Note: the PDK is modified. The flow below ran on ASAP7 with modified .lib files, in which the cells' delays, pin capacitances and power were randomly rescaled. The results are therefore not those of the original ASAP7. The other PDK files (.lef, .gds, wire RC) are unchanged.

==> config.mk <==
export PLATFORM = asap7
export DESIGN_NAME = tile_pixel_gather
export DESIGN_NICKNAME = d
export VERILOG_FILES = /design/src/rtl/tile_pixel_gather.sv
export SDC_FILE = /design/constraint.sdc
export NUM_CORES = 1
export LEC_CHECK = 0
export BUFFER_PORTS_ARGS = -buffer_cell BUFx2_ASAP7_75t_R
export CAP_MARGIN = 20
export CORE_UTILIZATION = 24
export CORNER = WC
export DETAILED_ROUTE_END_ITERATION = 16
export GPL_TIMING_DRIVEN = 0
export PLACE_DENSITY_LB_ADDON = 0.3
export SYNTH_ARGS = -nofsm -noshare
export SYNTH_HDL_FRONTEND = slang
export SYNTH_SLANG_ARGS = --single-unit
export WC_NLDM_LIB_FILES = /design/modified/asap7sc7p5t_AO_RVT_SS_nldm_211120.lib /design/modified/asap7sc7p5t_INVBUF_RVT_SS_nldm_220122.lib /design/modified/asap7sc7p5t_OA_RVT_SS_nldm_211120.lib /design/modified/asap7sc7p5t_SIMPLE_RVT_SS_nldm_211120.lib /design/modified/asap7sc7p5t_SEQ_RVT_SS_nldm_220123.lib
==> constraint.sdc <==
# times in ps, capacitances in fF
create_clock -name clk -period 1910 [get_ports clk]
set_input_delay 286.5 -clock clk [delete_from_list [all_inputs] [get_ports clk]]
set_output_delay 286.5 -clock clk [all_outputs]
set_load 2 [all_outputs]
==> src/rtl/tile_pixel_gather.sv <==
// Gathers pixels for each accepted (i, j, lane) coordinate from image memory and
// packs them into per-beat lane vectors for the convolution engine.
module tile_pixel_gather #(
  parameter int IMG_LOG2  = 6,
  parameter int PIX_W     = 8,
  parameter int MAX_LANES = 8
) (
  input  logic                         clk,
  input  logic                         rst,
  input  logic [6:0]                   num,
  input  logic                         in_valid,
  output logic                         in_ready,
  input  logic [6:0]                   in_i,
  input  logic [6:0]                   in_j,
  input  logic [6:0]                   in_lane,
  input  logic                         in_block_change,
  input  logic                         in_finish,
  output logic                         mem_rd,
  output logic [2*IMG_LOG2-1:0]        mem_addr,
  input  logic [PIX_W-1:0]             mem_rdata,
  output logic                         out_valid,
  input  logic                         out_ready,
  output logic [MAX_LANES*PIX_W-1:0]   out_data,
  output logic [MAX_LANES-1:0]         out_mask,
  output logic                         out_blk_start,
  output logic                         out_done,
  output logic                         err_lane,
  output logic                         err_range
);

  typedef enum logic [1:0] {RUN, FLUSH, DONE} state_t;

  state_t state, state_n;

  logic [6:0] eff_l;
  logic       accept;
  logic       in_range_bad, in_lane_ok, in_last;

  logic       pend_valid, pend_last, pend_lane_ok, pend_bad, pend_blk, pend_fin;
  logic [6:0] pend_lane;

  logic [MAX_LANES*PIX_W-1:0] gather_data, merged_data;
  logic [MAX_LANES-1:0]       gather_mask, merged_mask;
  logic                       gather_blk, merged_blk;
  logic [PIX_W-1:0]           wr_pix;
  logic                       beat_done;

  // NOTE: every always_comb output gets a default first so no path can infer a latch.
  always_comb begin
    eff_l = num;
    if (num == 7'd0)
      eff_l = 7'd1;
    else if (num > 7'(MAX_LANES))
      eff_l = 7'(MAX_LANES);
  end

  assign in_ready = !rst && (state == RUN) && !(out_valid && !out_ready)
                    && !(pend_valid && pend_last);
  assign accept   = in_valid && in_ready;
  assign mem_rd   = accept;
  assign mem_addr = accept ? {in_j[IMG_LOG2-1:0], in_i[IMG_LOG2-1:0]} : '0;

  assign in_range_bad = ((in_i >> IMG_LOG2) != 7'd0) || ((in_j >> IMG_LOG2) != 7'd0);
  assign in_lane_ok   = in_lane < eff_l;
  // A lane outside the active set never closes a beat, even if it carries finish.
  assign in_last      = in_lane_ok && ((in_lane == eff_l - 7'd1) || in_finish);

  // NOTE: sequential state uses non-blocking assignments and the async reset branch first.
  always_ff @(posedge clk or posedge rst) begin
    if (rst) begin
      pend_valid   <= 1'b0;
      pend_last    <= 1'b0;
      pend_lane_ok <= 1'b0;
      pend_bad     <= 1'b0;
      pend_blk     <= 1'b0;
      pend_fin     <= 1'b0;
      pend_lane    <= '0;
    end else begin
      pend_valid <= accept;
      if (accept) begin
        pend_last    <= in_last;
        pend_lane_ok <= in_lane_ok;
        pend_bad     <= in_range_bad;
        pend_blk     <= in_block_change;
        pend_fin     <= in_finish;
        pend_lane    <= in_lane;
      end
    end
  end

  assign wr_pix    = pend_bad ? '0 : mem_rdata;
  assign beat_done = pend_valid && pend_last;

  always_comb begin
    merged_data = gather_data;
    merged_mask = gather_mask;
    merged_blk  = gather_blk;
    if (pend_valid && pend_lane_ok) begin
      for (int k = 0; k < MAX_LANES; k++) begin
        if (pend_lane == 7'(k)) begin
          merged_data[k*PIX_W +: PIX_W] = wr_pix;
          merged_mask[k]                = 1'b1;
        end
      end
      if (pend_lane == 7'd0 && pend_blk)
        merged_blk = 1'b1;
    end
  end

  // NOTE: the gather buffer is plain flops, so it is reset; a completed beat empties it.
  always_ff @(posedge clk or posedge rst) begin
    if (rst) begin
      gather_data <= '0;
      gather_mask <= '0;
      gather_blk  <= 1'b0;
    end else if (beat_done) begin
      gather_data <= '0;
      gather_mask <= '0;
      gather_blk  <= 1'b0;
    end else begin
      gather_data <= merged_data;
      gather_mask <= merged_mask;
      gather_blk  <= merged_blk;
    end
  end

  // in_ready guarantees a completing beat never lands on a stalled output register.
  always_ff @(posedge clk or posedge rst) begin
    if (rst) begin
      out_valid     <= 1'b0;
      out_data      <= '0;
      out_mask      <= '0;
      out_blk_start <= 1'b0;
      out_done      <= 1'b0;
    end else if (beat_done) begin
      out_valid     <= 1'b1;
      out_data      <= merged_data;
      out_mask      <= merged_mask;
      out_blk_start <= merged_blk;
      out_done      <= pend_fin;
    end else if (out_valid && out_ready) begin
      out_valid <= 1'b0;
    end
  end

  always_ff @(posedge clk or posedge rst) begin
    if (rst) begin
      err_lane  <= 1'b0;
      err_range <= 1'b0;
    end else if (pend_valid) begin
      if (!pend_lane_ok) err_lane  <= 1'b1;
      if (pend_bad)      err_range <= 1'b1;
    end
  end

  always_ff @(posedge clk or posedge rst) begin
    if (rst) state <= RUN;
    else     state <= state_n;
  end

  always_comb begin
    state_n = state;
    case (state)
      RUN:     if (accept && in_finish) state_n = FLUSH;
      FLUSH:   if (out_valid && out_ready && out_done) state_n = DONE;
      DONE:    state_n = DONE;
      default: state_n = RUN;
    endcase
  end

endmodule

==> asap7_excerpts/config.mk <==
# Excerpt of asap7/config.mk
# The design's config.mk overrides what is set with ?=.
export DONT_USE_CELLS          = *x1p*_ASAP7* *xp*_ASAP7*
export DONT_USE_CELLS          += SDF* ICG*
export MIN_ROUTING_LAYER       ?= M2
export MIN_CLK_ROUTING_LAYER   ?= M4
export MAX_ROUTING_LAYER       ?= M7
==> asap7_excerpts/tech.lef <==
# Excerpt of asap7/lef/asap7_tech_1x_201209.lef
LAYER M2
  TYPE ROUTING ;
  DIRECTION HORIZONTAL ;
  WIDTH 0.018 ;
  PITCH 0.045 0.036 ;
END M2
LAYER M3
  TYPE ROUTING ;
  DIRECTION VERTICAL ;
  PITCH 0.036 ;
  WIDTH 0.018 ;
END M3
LAYER M4
  TYPE ROUTING ;
  DIRECTION HORIZONTAL ;
  PITCH 0.048 ;
  WIDTH 0.024 ;
END M4
LAYER M5
  TYPE ROUTING ;
  DIRECTION VERTICAL ;
  PITCH 0.048 ;
  WIDTH 0.024 ;
END M5
LAYER M6
  TYPE ROUTING ;
  DIRECTION HORIZONTAL ;
  PITCH 0.064 ;
  WIDTH 0.032 ;
END M6
LAYER M7
  TYPE ROUTING ;
  DIRECTION VERTICAL ;
  PITCH 0.064 ;
  WIDTH 0.032 ;
  TYPE ROUTING ;
  DIRECTION VERTICAL ;
END M7
# Excerpt of asap7/lef/asap7sc7p5t_28_R_1x_220121a.lef
SITE asap7sc7p5t
  CLASS CORE ;
  SIZE 0.054 BY 0.270 ;
END asap7sc7p5t
==> asap7_excerpts/setRC.tcl <==
# Excerpt of asap7/setRC.tcl
# kohm/um and fF/um, for estimates until the routed wires are extracted.
set_layer_rc -layer M2 -resistance 4.62311E-02 -capacitance 1.84542E-01
set_layer_rc -layer M3 -resistance 3.63251E-02 -capacitance 1.53955E-01
set_layer_rc -layer M4 -resistance 2.03083E-02 -capacitance 1.89434E-01
set_layer_rc -layer M5 -resistance 1.93005E-02 -capacitance 1.71593E-01
set_layer_rc -layer M6 -resistance 1.18619E-02 -capacitance 1.76146E-01
set_layer_rc -layer M7 -resistance 1.25311E-02 -capacitance 1.47030E-01
set_wire_rc -signal -resistance 3.23151E-02 -capacitance 1.73323E-01
set_wire_rc -clock -resistance 5.13971E-02 -capacitance 1.44549E-01
==> asap7_excerpts/modified/cells.lib <==
/* Modified .lib (not the original ASAP7 values) */
/* Excerpt of the modified library that the flow read. It holds, for a selection of cell families,
   the type with the most instances after synthesis of the first run. It also covers part of the
   worst setup path after synthesis of the first run. Some of that path's arcs have their delay
   table, with only the index points near the path's slews and loads. Further tables are examples,
   with their first few index points only. All files have the units and conditions of the first.
   Everything else is left out. */
/* /design/modified/asap7sc7p5t_AO_RVT_SS_nldm_211120.lib (modified) */
library (asap7sc7p5t_AO_RVT_SS_nldm_211120) {
  delay_model : table_lookup;
  capacitive_load_unit (1,ff);
  leakage_power_unit : "1pW";
  time_unit : "1ps";
  voltage_unit : "1V";
  input_threshold_pct_fall : 50;
  input_threshold_pct_rise : 50;
  nom_voltage : 0.63;
  output_threshold_pct_fall : 50;
  output_threshold_pct_rise : 50;
  slew_lower_threshold_pct_fall : 10;
  slew_lower_threshold_pct_rise : 10;
  slew_upper_threshold_pct_fall : 90;
  slew_upper_threshold_pct_rise : 90;
  lu_table_template (delay_template_7x7_x1) {
    variable_1 : input_net_transition;
    variable_2 : total_output_net_capacitance;
  }
  cell (AO21x1_ASAP7_75t_R) {
    area : 0.08748;
    leakage_power () {
      value : 2185.93;
    }
    pin (Y) {
      direction : output;
      function : "(A1 * A2) + (B)";
      timing () {
        related_pin : "A1";
        timing_sense : positive_unate;
        timing_type : combinational;
        cell_rise (delay_template_7x7_x1) {
          index_1 ("5, 10");
          index_2 ("0.72, 1.44, 2.88");
          values ( \
            "20.6055, 24.9903, 33.0686", \
            "21.66, 26.0473, 34.1245" \
          );
        }
      }
    }
    pin (A1) {
      direction : input;
      capacitance : 0.380734;
      rise_capacitance : 0.380734;
      fall_capacitance : 0.375224;
    }
    pin (A2) {
      direction : input;
      capacitance : 0.390906;
      rise_capacitance : 0.39073;
      fall_capacitance : 0.390906;
    }
    pin (B) {
      direction : input;
      capacitance : 0.391564;
      rise_capacitance : 0.388752;
      fall_capacitance : 0.391564;
    }
  }
}
/* /design/modified/asap7sc7p5t_INVBUF_RVT_SS_nldm_220122.lib (modified) */
library (asap7sc7p5t_INVBUF_RVT_SS_nldm_211120) {
  lu_table_template (delay_template_7x7_x1) {
    variable_1 : input_net_transition;
    variable_2 : total_output_net_capacitance;
  }
  cell (BUFx2_ASAP7_75t_R) {
    area : 0.0729;
    leakage_power () {
      value : 2112.21;
    }
    pin (Y) {
      direction : output;
      function : "A";
      timing () {
        related_pin : "A";
        timing_sense : positive_unate;
        timing_type : combinational;
        cell_rise (delay_template_7x7_x1) {
          index_1 ("40, 80");
          index_2 ("5.76, 11.52, 23.04");
          values ( \
            "65.1097, 88.5536, 135.187", \
            "78.2987, 101.908, 148.388" \
          );
        }
      }
    }
    pin (A) {
      direction : input;
      capacitance : 0.44572;
      rise_capacitance : 0.44572;
      fall_capacitance : 0.44561;
    }
  }
  cell (INVx1_ASAP7_75t_R) {
    area : 0.04374;
    leakage_power () {
      value : 891.019;
    }
    pin (Y) {
      direction : output;
      function : "!A";
      timing () {
        related_pin : "A";
        timing_sense : negative_unate;
        timing_type : combinational;
        cell_rise (delay_template_7x7_x1) {
          index_1 ("5, 10, 20");
          index_2 ("0.72, 1.44");
          values ( \
            "15.5996, 22.9586", \
            "18.3776, 25.7874", \
            "23.8797, 31.4452" \
          );
        }
      }
    }
    pin (A) {
      direction : input;
      capacitance : 0.434075;
      rise_capacitance : 0.434075;
      fall_capacitance : 0.433584;
    }
  }
}
/* /design/modified/asap7sc7p5t_OA_RVT_SS_nldm_211120.lib (modified) */
library (asap7sc7p5t_OA_RVT_SS_nldm_211120) {
  lu_table_template (delay_template_7x7_x1) {
    variable_1 : input_net_transition;
    variable_2 : total_output_net_capacitance;
  }
  power_lut_template (power_template_7x7_x1) {
    variable_1 : input_transition_time;
    variable_2 : total_output_net_capacitance;
  }
  cell (OA21x2_ASAP7_75t_R) {
    area : 0.10206;
    leakage_power () {
      value : 2395.85;
    }
    pin (Y) {
      direction : output;
      function : "(A1 * B) + (A2 * B)";
      timing () {
        related_pin : "A1";
        timing_sense : positive_unate;
        timing_type : combinational;
        cell_rise (delay_template_7x7_x1) {
          index_1 ("5, 10");
          index_2 ("1.44, 2.88, 5.76");
          values ( \
            "26.8756, 32.0396, 41.0527", \
            "28.2383, 33.4094, 42.4254" \
          );
        }
      }
      internal_power () {
        related_pin : "B";
        when : "(!A1 * A2)";
        rise_power (power_template_7x7_x1) {
          index_1 ("5, 10, 20");
          index_2 ("1.44, 2.88, 5.76");
          values ( \
            "0.0894751, 0.0934057, 0.0970677", \
            "0.0882232, 0.0920153, 0.0957405", \
            "0.0861088, 0.0895427, 0.0932627" \
          );
        }
      }
    }
    pin (A1) {
      direction : input;
      capacitance : 0.415534;
      rise_capacitance : 0.411748;
      fall_capacitance : 0.415534;
    }
    pin (A2) {
      direction : input;
      capacitance : 0.439768;
      rise_capacitance : 0.439768;
      fall_capacitance : 0.439137;
    }
    pin (B) {
      direction : input;
      capacitance : 0.430602;
      rise_capacitance : 0.430602;
      fall_capacitance : 0.425693;
    }
  }
}
/* /design/modified/asap7sc7p5t_SIMPLE_RVT_SS_nldm_211120.lib (modified) */
library (asap7sc7p5t_SIMPLE_RVT_SS_nldm_211120) {
  lu_table_template (delay_template_7x7_x1) {
    variable_1 : input_net_transition;
    variable_2 : total_output_net_capacitance;
  }
  power_lut_template (power_template_7x7_x1) {
    variable_1 : input_transition_time;
    variable_2 : total_output_net_capacitance;
  }
  cell (AND2x2_ASAP7_75t_R) {
    area : 0.08748;
    leakage_power () {
      value : 4020.06;
    }
    pin (Y) {
      direction : output;
      function : "(A * B)";
    }
    pin (A) {
      direction : input;
      capacitance : 0.398271;
      rise_capacitance : 0.398271;
      fall_capacitance : 0.389067;
    }
    pin (B) {
      direction : input;
      capacitance : 0.436445;
      rise_capacitance : 0.436;
      fall_capacitance : 0.436445;
    }
  }
  cell (AND3x1_ASAP7_75t_R) {
    area : 0.08748;
    pin (Y) {
      direction : output;
      function : "(A * B * C)";
      timing () {
        related_pin : "C";
        timing_sense : positive_unate;
        timing_type : combinational;
        cell_rise (delay_template_7x7_x1) {
          index_1 ("20, 40, 80");
          index_2 ("1.44, 2.88");
          values ( \
            "67.1592, 83.035", \
            "73.0464, 88.8897", \
            "82.7688, 99.0368" \
          );
        }
      }
    }
    pin (A) {
      direction : input;
      capacitance : 0.488315;
      rise_capacitance : 0.486871;
      fall_capacitance : 0.488315;
    }
    pin (B) {
      direction : input;
      capacitance : 0.454908;
      rise_capacitance : 0.454908;
      fall_capacitance : 0.446766;
    }
    pin (C) {
      direction : input;
      capacitance : 0.454205;
      rise_capacitance : 0.454205;
      fall_capacitance : 0.444489;
    }
  }
  cell (MAJx2_ASAP7_75t_R) {
    area : 0.13122;
    leakage_power () {
      value : 3766.91;
    }
    pin (Y) {
      direction : output;
      function : "(A * B) + (A * C) + (B * C)";
      timing () {
        related_pin : "A";
        timing_sense : positive_unate;
        timing_type : combinational;
        cell_rise (delay_template_7x7_x1) {
          index_1 ("5, 10");
          index_2 ("1.44, 2.88, 5.76");
          values ( \
            "48.5163, 57.5272, 73.1316", \
            "50.8502, 59.836, 75.4593" \
          );
        }
      }
    }
    pin (A) {
      direction : input;
      capacitance : 0.622586;
      rise_capacitance : 0.622265;
      fall_capacitance : 0.622586;
    }
    pin (B) {
      direction : input;
      capacitance : 1.17178;
      rise_capacitance : 1.16237;
      fall_capacitance : 1.17178;
    }
    pin (C) {
      direction : input;
      capacitance : 0.988536;
      rise_capacitance : 0.988536;
      fall_capacitance : 0.986624;
    }
  }
  cell (NAND2x1_ASAP7_75t_R) {
    area : 0.08748;
    leakage_power () {
      value : 979.104;
    }
    pin (Y) {
      direction : output;
      function : "(!A) + (!B)";
      timing () {
        related_pin : "A";
        timing_sense : negative_unate;
        timing_type : combinational;
        cell_rise (delay_template_7x7_x1) {
          index_1 ("5, 10");
          index_2 ("0.72, 1.44");
          values ( \
            "22.9462, 30.2222", \
            "25.4667, 32.8051" \
          );
        }
      }
      internal_power () {
        related_pin : "B";
        rise_power (power_template_7x7_x1) {
          index_1 ("5, 10");
          index_2 ("0.72, 1.44");
          values ( \
            "0.116125, 0.119758", \
            "0.111356, 0.115904" \
          );
        }
      }
    }
    pin (A) {
      direction : input;
      capacitance : 0.712172;
      rise_capacitance : 0.712172;
      fall_capacitance : 0.687163;
    }
    pin (B) {
      direction : input;
      capacitance : 0.711822;
      rise_capacitance : 0.711751;
      fall_capacitance : 0.711822;
    }
  }
  cell (NOR2x1_ASAP7_75t_R) {
    area : 0.08748;
    leakage_power () {
      value : 1325.48;
    }
    pin (Y) {
      direction : output;
      function : "(!A * !B)";
    }
    pin (A) {
      direction : input;
      capacitance : 0.874391;
      rise_capacitance : 0.849176;
      fall_capacitance : 0.874391;
    }
    pin (B) {
      direction : input;
      capacitance : 0.888758;
      rise_capacitance : 0.888758;
      fall_capacitance : 0.887156;
    }
  }
  cell (NOR2x2_ASAP7_75t_R) {
    area : 0.1458;
    pin (Y) {
      direction : output;
      function : "(!A * !B)";
      timing () {
        related_pin : "B";
        timing_sense : negative_unate;
        timing_type : combinational;
        cell_rise (delay_template_7x7_x1) {
          index_1 ("20, 40, 80");
          index_2 ("2.88, 5.76");
          values ( \
            "30.9316, 44.3786", \
            "38.9906, 53.4887", \
            "49.2234, 68.6979" \
          );
        }
      }
    }
    pin (A) {
      direction : input;
      capacitance : 1.68342;
      rise_capacitance : 1.63544;
      fall_capacitance : 1.68342;
    }
    pin (B) {
      direction : input;
      capacitance : 1.79231;
      rise_capacitance : 1.79231;
      fall_capacitance : 1.78997;
    }
  }
  cell (OR3x1_ASAP7_75t_R) {
    area : 0.08748;
    leakage_power () {
      value : 1490.16;
    }
    pin (Y) {
      direction : output;
      function : "(A) + (B) + (C)";
      timing () {
        related_pin : "C";
        timing_sense : positive_unate;
        timing_type : combinational;
        cell_fall (delay_template_7x7_x1) {
          index_1 ("5, 10");
          index_2 ("1.44, 2.88");
          values ( \
            "72.0135, 85.3808", \
            "73.7228, 87.1146" \
          );
        }
      }
    }
    pin (A) {
      direction : input;
      capacitance : 0.455819;
      rise_capacitance : 0.455819;
      fall_capacitance : 0.455204;
    }
    pin (B) {
      direction : input;
      capacitance : 0.424049;
      rise_capacitance : 0.418576;
      fall_capacitance : 0.424049;
    }
    pin (C) {
      direction : input;
      capacitance : 0.424482;
      rise_capacitance : 0.417067;
      fall_capacitance : 0.424482;
    }
  }
  cell (TIEHIx1_ASAP7_75t_R) {
    area : 0.04374;
    leakage_power () {
      value : 2.00877;
    }
    pin (H) {
      direction : output;
      function : "1";
    }
  }
  cell (XOR2x2_ASAP7_75t_R) {
    area : 0.16038;
    leakage_power () {
      value : 3192.78;
    }
    pin (Y) {
      direction : output;
      function : "(A * !B) + (!A * B)";
      timing () {
        related_pin : "A";
        timing_sense : positive_unate;
        timing_type : combinational;
        when : "!B";
        cell_rise (delay_template_7x7_x1) {
          index_1 ("5, 10");
          index_2 ("1.44, 2.88, 5.76");
          values ( \
            "35.9602, 42.6069, 54.0591", \
            "37.5459, 44.1783, 55.6224" \
          );
        }
      }
    }
    pin (A) {
      direction : input;
      capacitance : 0.813365;
      rise_capacitance : 0.752167;
      fall_capacitance : 0.813365;
    }
    pin (B) {
      direction : input;
      capacitance : 0.86511;
      rise_capacitance : 0.86511;
      fall_capacitance : 0.857426;
    }
  }
}
/* /design/modified/asap7sc7p5t_SEQ_RVT_SS_nldm_220123.lib (modified) */
library (asap7sc7p5t_SEQ_RVT_SS_nldm_220123) {
  lu_table_template (delay_template_7x7) {
    variable_1 : input_net_transition;
    variable_2 : total_output_net_capacitance;
  }
  power_lut_template (passive_power_template_7x1) {
    variable_1 : input_transition_time;
  }
  cell (DFFASRHQNx1_ASAP7_75t_R) {
    area : 0.37908;
    leakage_power () {
      value : 6006.59;
    }
    pin (QN) {
      direction : output;
      function : "IQN";
      timing () {
        related_pin : "CLK";
        timing_sense : non_unate;
        timing_type : rising_edge;
        cell_rise (delay_template_7x7) {
          index_1 ("5, 10");
          index_2 ("0.72, 1.44");
          values ( \
            "119.15, 131.996", \
            "122.06, 134.93" \
          );
        }
      }
    }
    pin (CLK) {
      direction : input;
      capacitance : 0.416623;
      rise_capacitance : 0.416623;
      fall_capacitance : 0.41606;
      internal_power () {
        when : "(!D * !RESETN * !SETN * !QN)";
        rise_power (passive_power_template_7x1) {
          index_1 ("5, 10");
          values ( \
            "0.197409, 0.195947" \
          );
        }
      }
    }
    pin (D) {
      direction : input;
      capacitance : 0.506699;
      rise_capacitance : 0.506699;
      fall_capacitance : 0.500825;
    }
    pin (RESETN) {
      direction : input;
      capacitance : 0.675864;
      rise_capacitance : 0.675864;
      fall_capacitance : 0.673023;
    }
    pin (SETN) {
      direction : input;
      capacitance : 0.985354;
      rise_capacitance : 0.985354;
      fall_capacitance : 0.984864;
    }
    ff (IQN,IQNN) {
      clear : "!SETN";
      clocked_on : "CLK";
      next_state : "!D";
      preset : "!RESETN";
    }
  }
}
Results with the modified .lib:
# Word-level counts from Yosys, hierarchy flattened
# Index checks and enable logic that the tools add are counted.
dict set report totals {
  reg_bits 165
  in_bits 42
  output_inout_bits 91
  wordCells 91
}
dict set report classes {
  addsub 1
  order_cmp 2
  eq_ne 12
  n_mux 32
  bitwise 1
  n_reduce_logical 25
}
# operator n
set ops {}
lappend ops {{2-to-1 mux 64 bit} 2}
lappend ops {{2-to-1 mux 8 bit} 11}
lappend ops {{== test 7 x 3 -> 1 bit (second input constant)} 4}
lappend ops {{== test 7 x 2 -> 1 bit (second input constant)} 2}
lappend ops {{zero test 7 bit} 2}
lappend ops {{2-to-1 mux 7 bit} 2}
lappend ops {{2-to-1 mux 1 bit} 13}
lappend ops {{logical AND 1 bit} 12}
lappend ops {{2-to-1 mux 12 bit} 1}
lappend ops {{== test 7 x 1 -> 1 bit (second input constant)} 1}
lappend ops {{== test 7 bit} 1}
lappend ops {{greater-than comparator 7 x 4 -> 1 bit (second input constant)} 1}
lappend ops {{less-than comparator 7 bit} 1}
lappend ops {{subtractor 7 x 1 -> 7 bit (second input constant)} 1}
lappend ops {{one-hot mux 2 bit (3 select lines)} 1}
lappend ops {{AND reduction 2 bit} 3}
lappend ops {{zero test 1 bit} 4}
lappend ops {{2-to-1 mux 2 bit} 2}
lappend ops {{== test 2 x 1 -> 1 bit (second input constant)} 1}
lappend ops {{== test 2 bit (second input constant)} 1}
lappend ops {{zero test 2 bit} 1}
lappend ops {{logical OR 1 bit} 2}
lappend ops {{!= test 2 x 1 -> 1 bit (second input constant)} 1}
lappend ops {{!= test 2 bit (second input constant)} 1}
lappend ops {{other kinds (2)} 2}

# Logic depth before layout (Yosys ltp)
# Gate-level depths: netlist of the first run.
dict set report logic_depth {
  depth_word 9
  depth_mapped 10
  mapped_depth_nobuf 7
}

# Least setup slack after synthesis of the first run
# Ideal clock, no wire load.
dict set report synth_timing {
  path_type {input port to output port}
  start {input port rst}
  end {output port mem_addr[10]}
  arrival_time_ps 567.4
  t_required_ps 1623.5
  path_slack_ps 1056.0
  stages 4
  n_path_buf 1
  cell_sequence {OR3x1 -> NOR2x2 -> BUFx2 -> AND3x1}
}
dict set report synth_via {
  elab_chain_cells 6
}
# item line
set synth_lines {}
lappend synth_lines {{from (decl)} 9} ;# input logic rst,
lappend synth_lines {{zero test 1 bit (no source line)} n/a}
lappend synth_lines {{logical AND 1 bit (2 in series)} 57} ;# assign in_ready = !rst && (state == RUN) && !(out_valid && !out_ready)
lappend synth_lines {{logical AND 1 bit} 58} ;# && !(pend_valid && pend_last);
lappend synth_lines {{via in_ready} 12} ;# output logic in_ready,
lappend synth_lines {{logical AND 1 bit} 59} ;# assign accept = in_valid && in_ready;
lappend synth_lines {{2-to-1 mux 12 bit} 61} ;# assign mem_addr = accept ? {in_j[IMG_LOG2-1:0], in_i[IMG_LOG2-1:0]} : '0;
lappend synth_lines {{to (decl)} 19} ;# output logic [2*IMG_LOG2-1:0] mem_addr,
# The timed path passes the listed nets, and every way through them passes these cells.

# Final worst setup path of the first run
dict set report layout_timing {
  start {register pend_valid}
  end {output port mem_addr[8]}
}
dict set report layout_via {
  elab_chain_cells 5
}
# item line
set layout_lines {}
lappend layout_lines {{from (decl)} 39} ;# logic pend_valid, pend_last, pend_lane_ok, pend_bad, pend_blk, pend_fin;
lappend layout_lines {{from (signal assigned)} 79} ;# pend_valid <= accept;
lappend layout_lines {{logical AND 1 bit} 58}
lappend layout_lines {{zero test 1 bit} 58}
lappend layout_lines {{logical AND 1 bit} 58}
lappend layout_lines {{logical AND 1 bit} 59}
lappend layout_lines {{2-to-1 mux 12 bit} 61}
# No other way between the ends.

# Use of the excerpt's cells after synthesis of the first run
# lib_cell n total_area_um2
set synth_cell_usage {}
lappend synth_cell_usage {DFFASRHQNx1 165 62.548}
lappend synth_cell_usage {OA21x2 125 12.758}
lappend synth_cell_usage {NAND2x1 121 10.585}
lappend synth_cell_usage {INVx1 95 4.155}
lappend synth_cell_usage {AND2x2 73 6.386}
lappend synth_cell_usage {BUFx2 67 4.884}
lappend synth_cell_usage {AO21x1 26 2.274}
lappend synth_cell_usage {AND3x1 21 1.837}
lappend synth_cell_usage {NOR2x1 20 1.750}
lappend synth_cell_usage {OR3x1 8 0.700}
lappend synth_cell_usage {NOR2x2 3 0.437}
lappend synth_cell_usage {XOR2x2 1 0.160}
lappend synth_cell_usage {MAJx2 1 0.131}
lappend synth_cell_usage {TIEHIx1 1 0.044}
lappend synth_cell_usage {{other types (18)} 98 12.510}
lappend synth_cell_usage {{all cells} 825 121.160}

# Cell delays on the worst setup path before layout of the first run
# Ideal clock, no wire load.
dict set report synth_path_start {
  path_type {input port to output port}
  port_arrival_ps 286.5
}
# lib_cell pins edges input_slew_ps output_load_fF cell_delay_ps t_out_ps
set synth_path_arcs {}
lappend synth_path_arcs {OR3x1 C->Y fall->fall 0.0 1.79 73.5 360.0}
lappend synth_path_arcs {NOR2x2 B->Y fall->rise 43.7 4.45 48.1 408.2}
lappend synth_path_arcs {BUFx2 A->Y rise->rise 64.7 6.09 74.6 482.7}
lappend synth_path_arcs {AND3x1 C->Y rise->rise 62.3 2.00 84.7 567.4}
dict set report synth_capture {
  arrival_time_ps 567.4
  t_required_ps 1623.5
  path_slack_ps 1056.1
}

Results with the modified .lib:
==> results of run 1 <==
==> layout by cell type, fill, tap and decap left out, types with 2 or more instances in the layout <==
master	count
AND2x2	73
AND3x1	21
AND4x1	2
AND5x2	2
AO21x1	26
AOI21x1	17
BUFx12f	7
BUFx16f	16
BUFx2	199
BUFx3	11
BUFx6f	45
CKINVDCx6p67	2
DFFASRHQNx1	165
INVx1	94
INVx2	3
INVx3	4
INVx4	2
INVx5	4
INVx6	3
NAND2x1	121
NOR2x1	20
NOR2x2	3
OA211x2	4
OA21x2	125
OAI21x1	2
OR3x1	8
OR4x1	5
TIEHIx1	165
==> report_power, final <==
part / switching [mW] / internal [mW] / total (mW)
sequential: 0.00748 / 0.0651 / 0.0731
clock: 0.0347 / 0.0421 / 0.0770
combinational: 0.0289 / 0.0312 / 0.0620
==> final cells by class <==
type | count | area, um2
inverter | 98 | 4.39
buffer | 123 | 12.4
sequential | 165 | 62.5
timing repair buffer | 142 | 12.0
clock inverter | 15 | 2.14
clock buffer | 17 | 5.31
tap | 164 | 4.78
multi-input combinational | 438 | 41.8
fill | 2293 | 344
tie | 165 | 7.22
==> final timing paths <==
path | start | end | slack [ps] | depth (start not counted)
setup / recovery | pend_valid$_DFF_PP0_ | mem_addr[8] | 946 | 8
hold / removal | out_mask[5]$_DFFE_PP0P_ | out_mask[5]$_DFFE_PP0P_ | 113 | 1
setup reg to reg | pend_lane[4]$_DFFE_PP0P_ | out_mask[0]$_DFFE_PP0P_ | 1231 | 6
hold reg to reg | out_mask[5]$_DFFE_PP0P_ | out_mask[5]$_DFFE_PP0P_ | 113 | 1
max in group asynchronous | rst | out_data[59]$_DFFE_PP0P_ | 1433 | 7
min in group asynchronous | rst | state[0]$_DFFE_PP0P_ | 148 | 2
==> worst max-delay path: stages (launching register included) <==
cell         delay [ps]
DFFASRHQNx1         136
BUFx6f               51
NOR2x2               32
AO21x1               36
BUFx6f               33
NOR2x2               45
BUFx2                77
AND3x1               73
BUFx2                50
==> state kept, by name (all words and copies together) (netlist names), 2 cells and up <==
register     cells
out_mask         8
gather_mask      8
gather_data     64
out_data        64
state            2
pend_lane        7
==> per-layer routing <==
| metal | wire length (um) | part of all wire, % | GRT usage [%] |
|---|---|---|---|
| M2 | 1180 | 43 | 14.0 |
| M4 | 260 | 9.4 | 2.44 |
| M6 | 0 | 0 | 0 |
| M5 | 54 | 2.0 | 1.11 |
| M3 | 1260 | 46 | 10.6 |
| M7 | 0 | 0 | 0 |
==> kinds of logic (layout without fill, tap and decap cells) <==
| group | after synthesis | count (layout) | share of synthesized area [%] |
|---|---|---|---|
| xor+xnor | 1 | 1 | 0.132 |
| fa+ha+maj | 1 | 1 | 0.108 |
| simple gates | 260 | 260 | 19.5 |
| compound gates | 176 | 176 | 14.8 |
| buf+inv | 221 | 395 | 13.8 |
| other cells | 1 | 165 | 0.0361 |
| flops | 165 | 165 | 51.6 |
==> results.md, run 1 <==
* Outcome: complete, no violations
* Setup ws final at 946 ps
* Synthesis Warnings at 1
* Fin crit period at 964 ps
* Routed len/inst at 2.08 um
* HP Class: flip-flop to flip-flop
* Crit. End Element: output pin
* WHS at 113 ps
* WP data arrival at 677 ps
* Pre-CTS setup slack at 965 ps
* Peak VDD IR at 0.000482 V
* Static Leak at 2450 nW
* Die ar. at 599 um2
* Clock skew at 10.2 ps
* Syn Inst Count at 825
* Area of the core at 496 um2
* Port Buffers at 132
* Die Y at 24.5 um
* Gr usage total at 5.72%
* Placer Congestion at 0.547
* Total power at 212 uW
* Vias in the first global route at 7307
* Num rows at 82
* Die X at 24.5 um
* Worst-Margin Slew at 141 ps
* Num ports at 133
* Pwr per Cell Area at 1390 nW/um2
* HPWL after DPL at 2.02 mm
* Ys flop type: DFFASRHQNx1
* Global route overflow at 0
* Pin count of the biggest net entering global routing at 20
* Nets@finish at 1192
* Top-count cell post-synth: DFFASRHQNx1
* Crit Path Max Fanout at 10
* Crit Path Category: flip-flop to output pin
* Vias/cell at 5.94
* CTS tree: built
* Worst-path clk slew at 25 ps
* H-tree Lvls at 4
* Leading area contributor after synthesis: DFFASRHQNx1
* Initial DRC Count at 150
* Initial Utilization at 24.4%
* Yosys reg bits at 165
* Slew headroom at 55.8%
* Synth top area cells: DFFASRHQNx1 52%, OA21x2 11%, NAND2x1 8.7%
* Post-CTS setup buffer count at 0
* First-pass GRT wire length at 4.19 mm
* Post-DP Area at 145 um2
* Ys async rst share at 100%
* Fraction of layout cells with a size suffix above 1 at 44.1%
* Post-synthesis cell type count at 32
* Detail Route Antenna Nets at 0
* Pre-Repair DR Iteration Count at 4
* Post-Route WL at 2.75 mm
* Post-route design area at 153 um2
* Clock latency on the worst-skew pair at 141 ps
* Max Root-Sink Buffers at 2
* Unrepaired setup endpoints after global routing: false
* Total of max-cap violations at 0
* Period utilisation layout at 50.5%
* Crit start category: flip-flop
* Setup violators final at 0
* F_max at 1.04 GHz
* Non-Filler Instances at 1327
* DP Cell Count at 1295
* Diode count at 0
* Vias post-DR at 7883
* Post-synth top cells: 165 x DFFASRHQNx1, 125 x OA21x2, 121 x NAND2x1
* Hold-fix buffers, CTS at 0
* Synth Cell Area at 121 um2
* Fin. Hold Viols at 0
* Worst Path Required at 1624 ps
* Drt drc at 0
* Clock Sinks at 165
* Slew Limit Fails at 0
* Clock root buffer: BUFx8
* Post-layout utilization of the core at 30.8%
* Final TNS setup at 0 ps
* Post-CTS Resized at 0
* Register area share after synthesis at 51.6%
* Area grow syn2layout at 26.0%
* CTS Buf Count at 17
* Yosys top cell area share at 51.6%
* Syn_area_per_cell at 0.147 um2
(Power assumes the default switching activity.)
==> run 2: changes to the inputs <==
clock period = 1005 ps   (was 1910 ps; I/O delays follow)
Results with the modified .lib:
==> results.md, run 2 (synthesis gave the netlist of run 1 again) <==
* Outcome: complete, no violations
* Worst-path clk slew at 25 ps
* Pin count of the biggest net entering global routing at 37
* Unrepaired setup endpoints after global routing: false
* Crit start category: flip-flop
* Crit-path cells: NOR2x2, AO21x1, BUFx6f, NOR2x2, BUFx2, AND3x1, BUFx2
* Max stage delay on crit path at 169 ps
* HPWL after DPL at 1.98 mm
* Grt M4 use at 2.35%
* Worst-Margin Slew at 145 ps
* WP data arrival at 674 ps
* Crit. End Element: output pin
* Fraction of layout cells with a size suffix above 1 at 43.7%
* Vias in the first global route at 7250
* Multi-input logic area at 41.8 um2
* Area of the core at 496 um2
* Drt drc at 0
* Max Root-Sink Buffers at 2
* Clock root buffer: BUFx8
* Global route overflow at 0
* Num ports at 133
* Total power at 396 uW
* F_max at 1.21 GHz
* CP top delay family: flip-flops
* Critical path buffers and inverters at 3
* Post-CTS setup buffer count at 0
* Largest regs: gather_data x64, out_data x64
* Die Y at 24.5 um
* FF+latch area at 62.5 um2
* Fin crit period at 825 ps
* Clock Sinks at 165
* Most frequent cells in the layout: 199 x BUFx2, 165 x DFFASRHQNx1, 165 x TIEHIx1
* Placer Congestion at 0.543
* Num rows at 82
* Slew Limit Fails at 0
* Clock skew at 11.1 ps
* Hold-fix buffers, CTS at 0
* Nets@finish at 1187
* WHS at 22.1 ps
* GRT busiest layer: M2
* Critical Path Slowest Stage Cell: DFFASRHQNx1
* Initial DRC Count at 142
* Fin. Hold Viols at 0
* Static Leak at 2430 nW
* Post-Route WL at 2.76 mm
* Worst Path Required at 854 ps
* Die ar. at 599 um2
* First-pass GRT wire length at 4.15 mm
* Slew headroom at 54.7%
* CTS Buf Count at 17
* Diode count at 0
* Detail Route Antenna Nets at 0
* Gr usage total at 5.71%
* Area grow syn2layout at 24.6%
* Fillers at 2327
* Grt M3 use at 10.5%
* Post-CTS Resized at 0
* Period utilisation layout at 82.1%
* Crit Path Category: flip-flop to output pin
* Peak VDD IR at 0.00102 V
* CTS tree: built
* Initial Utilization at 24.4%
* HP Class: input pin to async pin
* Port Buffers at 132
* M2 Track Usage GR at 14.0%
* Total of max-cap violations at 0
* Pre-Repair DR Iteration Count at 3
* Post-DP Area at 144 um2
* Commonest non-fill, non-tap cell in the layout: BUFx2
* Post-route design area at 151 um2
* Pwr per Cell Area at 2620 nW/um2
* Crit Path Max Fanout at 10
* Setup violators final at 0
* Clock latency on the worst-skew pair at 142 ps
* Routed len/inst at 2.09 um
* Vias post-DR at 7869
* Vias/cell at 5.95
* H-tree Lvls at 4
* Die X at 24.5 um
[run 2: area by class of cell]
type / instances / area share (%)
Timing Repair Buffer: 137 / 7.43
Inverter: 98 / 2.93
Tie cell: 165 / 4.78
Buffer: 123 / 8.20
Sequential cell: 165 / 41.4
Clock inverter: 15 / 0.859
Clock buffer: 17 / 3.51
Tap cell: 164 / 3.17
Multi-Input combinational cell: 438 / 27.7
[run 2: path summary, 6_finish.rpt]
path,startpoint,to,slack [ps],cells past startpoint
min in group clk,in_block_change,pend_blk$_DFFE_PP0P_,65,3
worst max register to register,pend_lane[4]$_DFFE_PP0P_,out_mask[0]$_DFFE_PP0P_,330,6
max in group asynchronous,rst,out_data[60]$_DFFE_PP0P_,729,5
worst min-delay path,rst,state[0]$_DFFE_PP0P_,22,2
worst max-delay path,pend_last$_DFFE_PP0P_,mem_addr[8],180,7
worst min register to register,gather_mask[1]$_DFF_PP0_,gather_mask[1]$_DFF_PP0_,114,1
[run 2: report_power, final]
group | internal, mW | switching (mW) | leakage, nW
Sequential | 0.124 | 0.0147 | 478
Combinational | 0.0589 | 0.0545 | 1790
Clock | 0.0782 | 0.0631 | 157
[run 2: worst register-to-register path: cells and delay by family, from the launching register on]
| family | cells | stage delay [ps] |
|---|---|---|
| AND/OR/NAND/NOR | 3 | 341 |
| flip-flops | 1 | 146 |
| buffers and inverters | 2 | 121 |
| AO/OA/AOI/OAI | 1 | 17 |
[run 2: per-layer routing]
| metal | part of all wire, % | routed length (um) |
|---|---|---|
| M5 | 2.3 | 63 |
| M7 | 0 | 0 |
| M6 | 0 | 0 |
| M2 | 44 | 1210 |
| M4 | 8.7 | 239 |
| M3 | 45 | 1250 |
[run 2: stage by stage]
stage	TNS, ps	cells	utilization [%]	setup WS [ps]
floorplan	0	989	-	247
global placement	-3966	1285	28.8	-34.9
detailed placement	0	1290	29.1	325
CTS	0	1322	30.4	172
global route	0	1322	30.4	143
finish	0	1322	30.4	180
==> run 3: changes to the inputs <==
ABC_AREA = 1   (was default)
clock period = 840 ps   (was 1005 ps; I/O delays follow)
Results with the modified .lib:
==> results.md, run 3 <==
* Post-synthesis cell type count at 30
* Worst R2R End: gather_data[16]$_DFF_PP0_
* Clock latency on the worst-skew pair at 142 ps
* Static Leak at 2010 nW
* Max Root-Sink Buffers at 2
* WL M2 at 1.18 mm
* Register area share after synthesis at 51.7%
* Post-layout utilization of the core at 30.8%
* Crit Path Max Fanout at 10
* F_max at 1.30 GHz
* Crit. End Element: output pin
* Crit start category: flip-flop
* Leading area contributor after synthesis: DFFASRHQNx1
* Placer Congestion at 0.544
* Ys flop type: DFFASRHQNx1
* Yosys reg bits at 165
* Compound-Gate Fraction of Synth Area at 22.4%
* Vias/cell at 6.03
* Synth top area cells: DFFASRHQNx1 52%, NOR2x1 11%, AOI21x1 10%
* Post-synth top cells: 165 x DFFASRHQNx1, 157 x NOR2x1, 137 x INVx1
* Vias post-DR at 8049
* Setup ws final at 71.8 ps
* Ys async rst share at 100%
* Slew Limit Fails at 0
* Period utilisation layout at 91.4%
* Yosys top cell area share at 51.7%
* Top layer in use: M5
* Unrepaired setup endpoints after global routing: false
* First-pass GRT wire length at 4.36 mm
* DR WL M4 at 233 um
* Adder-Cell Fraction of Synth Area at 0%
* Num ports at 133
* Worst-Margin Slew at 297 ps
* Pwr per Cell Area at 3340 nW/um2
* Initial DRC Count at 108
* Crit Path Category: flip-flop to output pin
* Peak VDD IR at 0.00128 V
* Reg2reg setup slack at 160 ps
* Synth Cell Area at 121 um2
* Vias in the first global route at 7449
* DR WL M3 at 1.36 mm
* Setup violators final at 0
* Reg2reg path depth at 9
* Initial Utilization at 24.4%
* Worst-path clk slew at 24 ps
* Syn_area_per_cell at 0.146 um2
* Total of max-cap violations at 0
* Post-Route WL at 2.87 mm
* H-tree Lvls at 4
* Die Y at 24.5 um
* Area of the core at 496 um2
* Gr usage total at 6.07%
* Routed len/inst at 2.15 um
* Fin crit period at 768 ps
* Main combinational cell family by area after synthesis: compound AO/OA/AOI/OAI gates
* Non-Filler Instances at 1334
* Final TNS setup at 0 ps
* Area grow syn2layout at 26.2%
* Clock root buffer: BUFx8
* CTS tree: built
* HPWL after DPL at 2.09 mm
* Synthesis Warnings at 1
* Port Buffers at 132
* WHS at 7.01 ps
* Pre-CTS setup slack at 84.0 ps
* Hold depth at 3
* Pin count of the biggest net entering global routing at 73
* Most frequent cells in the layout: 180 x BUFx2, 165 x DFFASRHQNx1, 165 x TIEHIx1
* DP Cell Count at 1290
* Num rows at 82
* Largest regs: gather_data x64, out_data x64
* Hold wc startpoint: in_finish
* Hold endpoint: pend_last$_DFFE_PP0P_
* Top-count cell post-synth: DFFASRHQNx1
* Worst Path Required at 714 ps
* RR Startpoint: pend_valid$_DFF_PP0_
* Diode count at 0
* HP Class: input pin to flip-flop
* Commonest non-fill, non-tap cell in the layout: BUFx2
* Outcome: complete, no violations
* Fin. Hold Viols at 0
* Nets@finish at 1199
* Syn Inst Count at 828
* Die ar. at 598 um2
* Slew headroom at 7.19%
* Drt drc at 0
* XOR/XNOR share of the synthesized area at 0.398%
* WP data arrival at 642 ps
* Die X at 24.5 um
* CTS Buf Count at 17
* Simple-Gate Fraction of Synth Area at 16.1%
* Fillers at 2264
* Clock skew at 10.3 ps
* Clock Sinks at 165
* Global route overflow at 0
* Pre-Repair DR Iteration Count at 4
* Detail Route Antenna Nets at 0
* Fraction of layout cells with a size suffix above 1 at 27.1%
-- run 3: cell count changes after synthesis, sizes merged, moves of 61 or more --
cell   delta
NOR2    +138
NAND2   -101
AOI21    +87
OA21     -85
OAI21    +71
BUF      -61
-- run 3: worst max-delay path by stage --
| stage | from | endpoint |
|---|---|---|
| floorplan | rst | mem_addr[10] |
| global placement | rst | mem_addr[11] |
| detailed placement | rst | mem_addr[11] |
| CTS | pend_valid$_DFF_PP0_ | mem_addr[11] |
| global route | pend_last$_DFFE_PP0P_ | mem_addr[11] |
| finish | pend_valid$_DFF_PP0_ | mem_addr[11] |
-- run 3: area by class of cell --
cell class / instances / area (um2) / share of cell area [%]
inverter: 144 / 6.60 / 4.33
clock buffer: 17 / 5.31 / 3.48
buffer: 62 / 4.83 / 3.16
multi-input combinational: 456 / 47.1 / 30.9
timing repair buffer: 146 / 11.6 / 7.59
sequential: 165 / 62.5 / 41.0
tap: 164 / 4.78 / 3.13
tie: 165 / 7.22 / 4.73
clock inverter: 15 / 2.70 / 1.77
-- run 3: routing by layer --
layer | up-vias | global-route usage, %
M4 | 70 | 2.66
M5 | 0 | 1.61
M1 | 3039 | -
M6 | 0 | 0
M7 | - | 0
M3 | 325 | 11.6
M2 | 4615 | 13.9
-- run 3: worst max-delay path: stages, from the launching register on --
cell	delay [ps]
DFFASRHQNx1	152
INVx2	44
NAND2x2	31
OA21x2	35
NAND3x2	45
INVx3	34
BUFx3	55
AND2x2	58
BUFx2	44
-- run 3: cell families after synthesis --
| family | after synthesis |
|---|---|
| AOI/OAI and AO/OA | 241 |
| DFF | 165 |
| and+or+nand+nor | 212 |
| xor gates and xnor gates | 3 |
| buffers and inverters | 206 |
| other | 1 |
-- run 3: power breakdown --
group          total, mW  leakage (nW)  internal [mW]  switching, mW
clock              0.180           170         0.0977         0.0818
sequential         0.183           570          0.173        0.00902
combinational      0.147          1270         0.0518         0.0939
-- run 3: what timing repair did --
action                     4_1_cts  5_1_grt
hold endpoints to repair         8        0
setup buffers                    3        2
setup endpoints to repair       12        9
resized for setup                0        1
pin swaps                        1        1
hold buffers                     1        0
-- run 3: stage by stage --
step	instance area, um2	power [mW]
finish	153	0.510
global route	153	0.534
CTS	152	0.516
detailed placement	144	0.335
global placement	143	0.334
floorplan	128	0.288
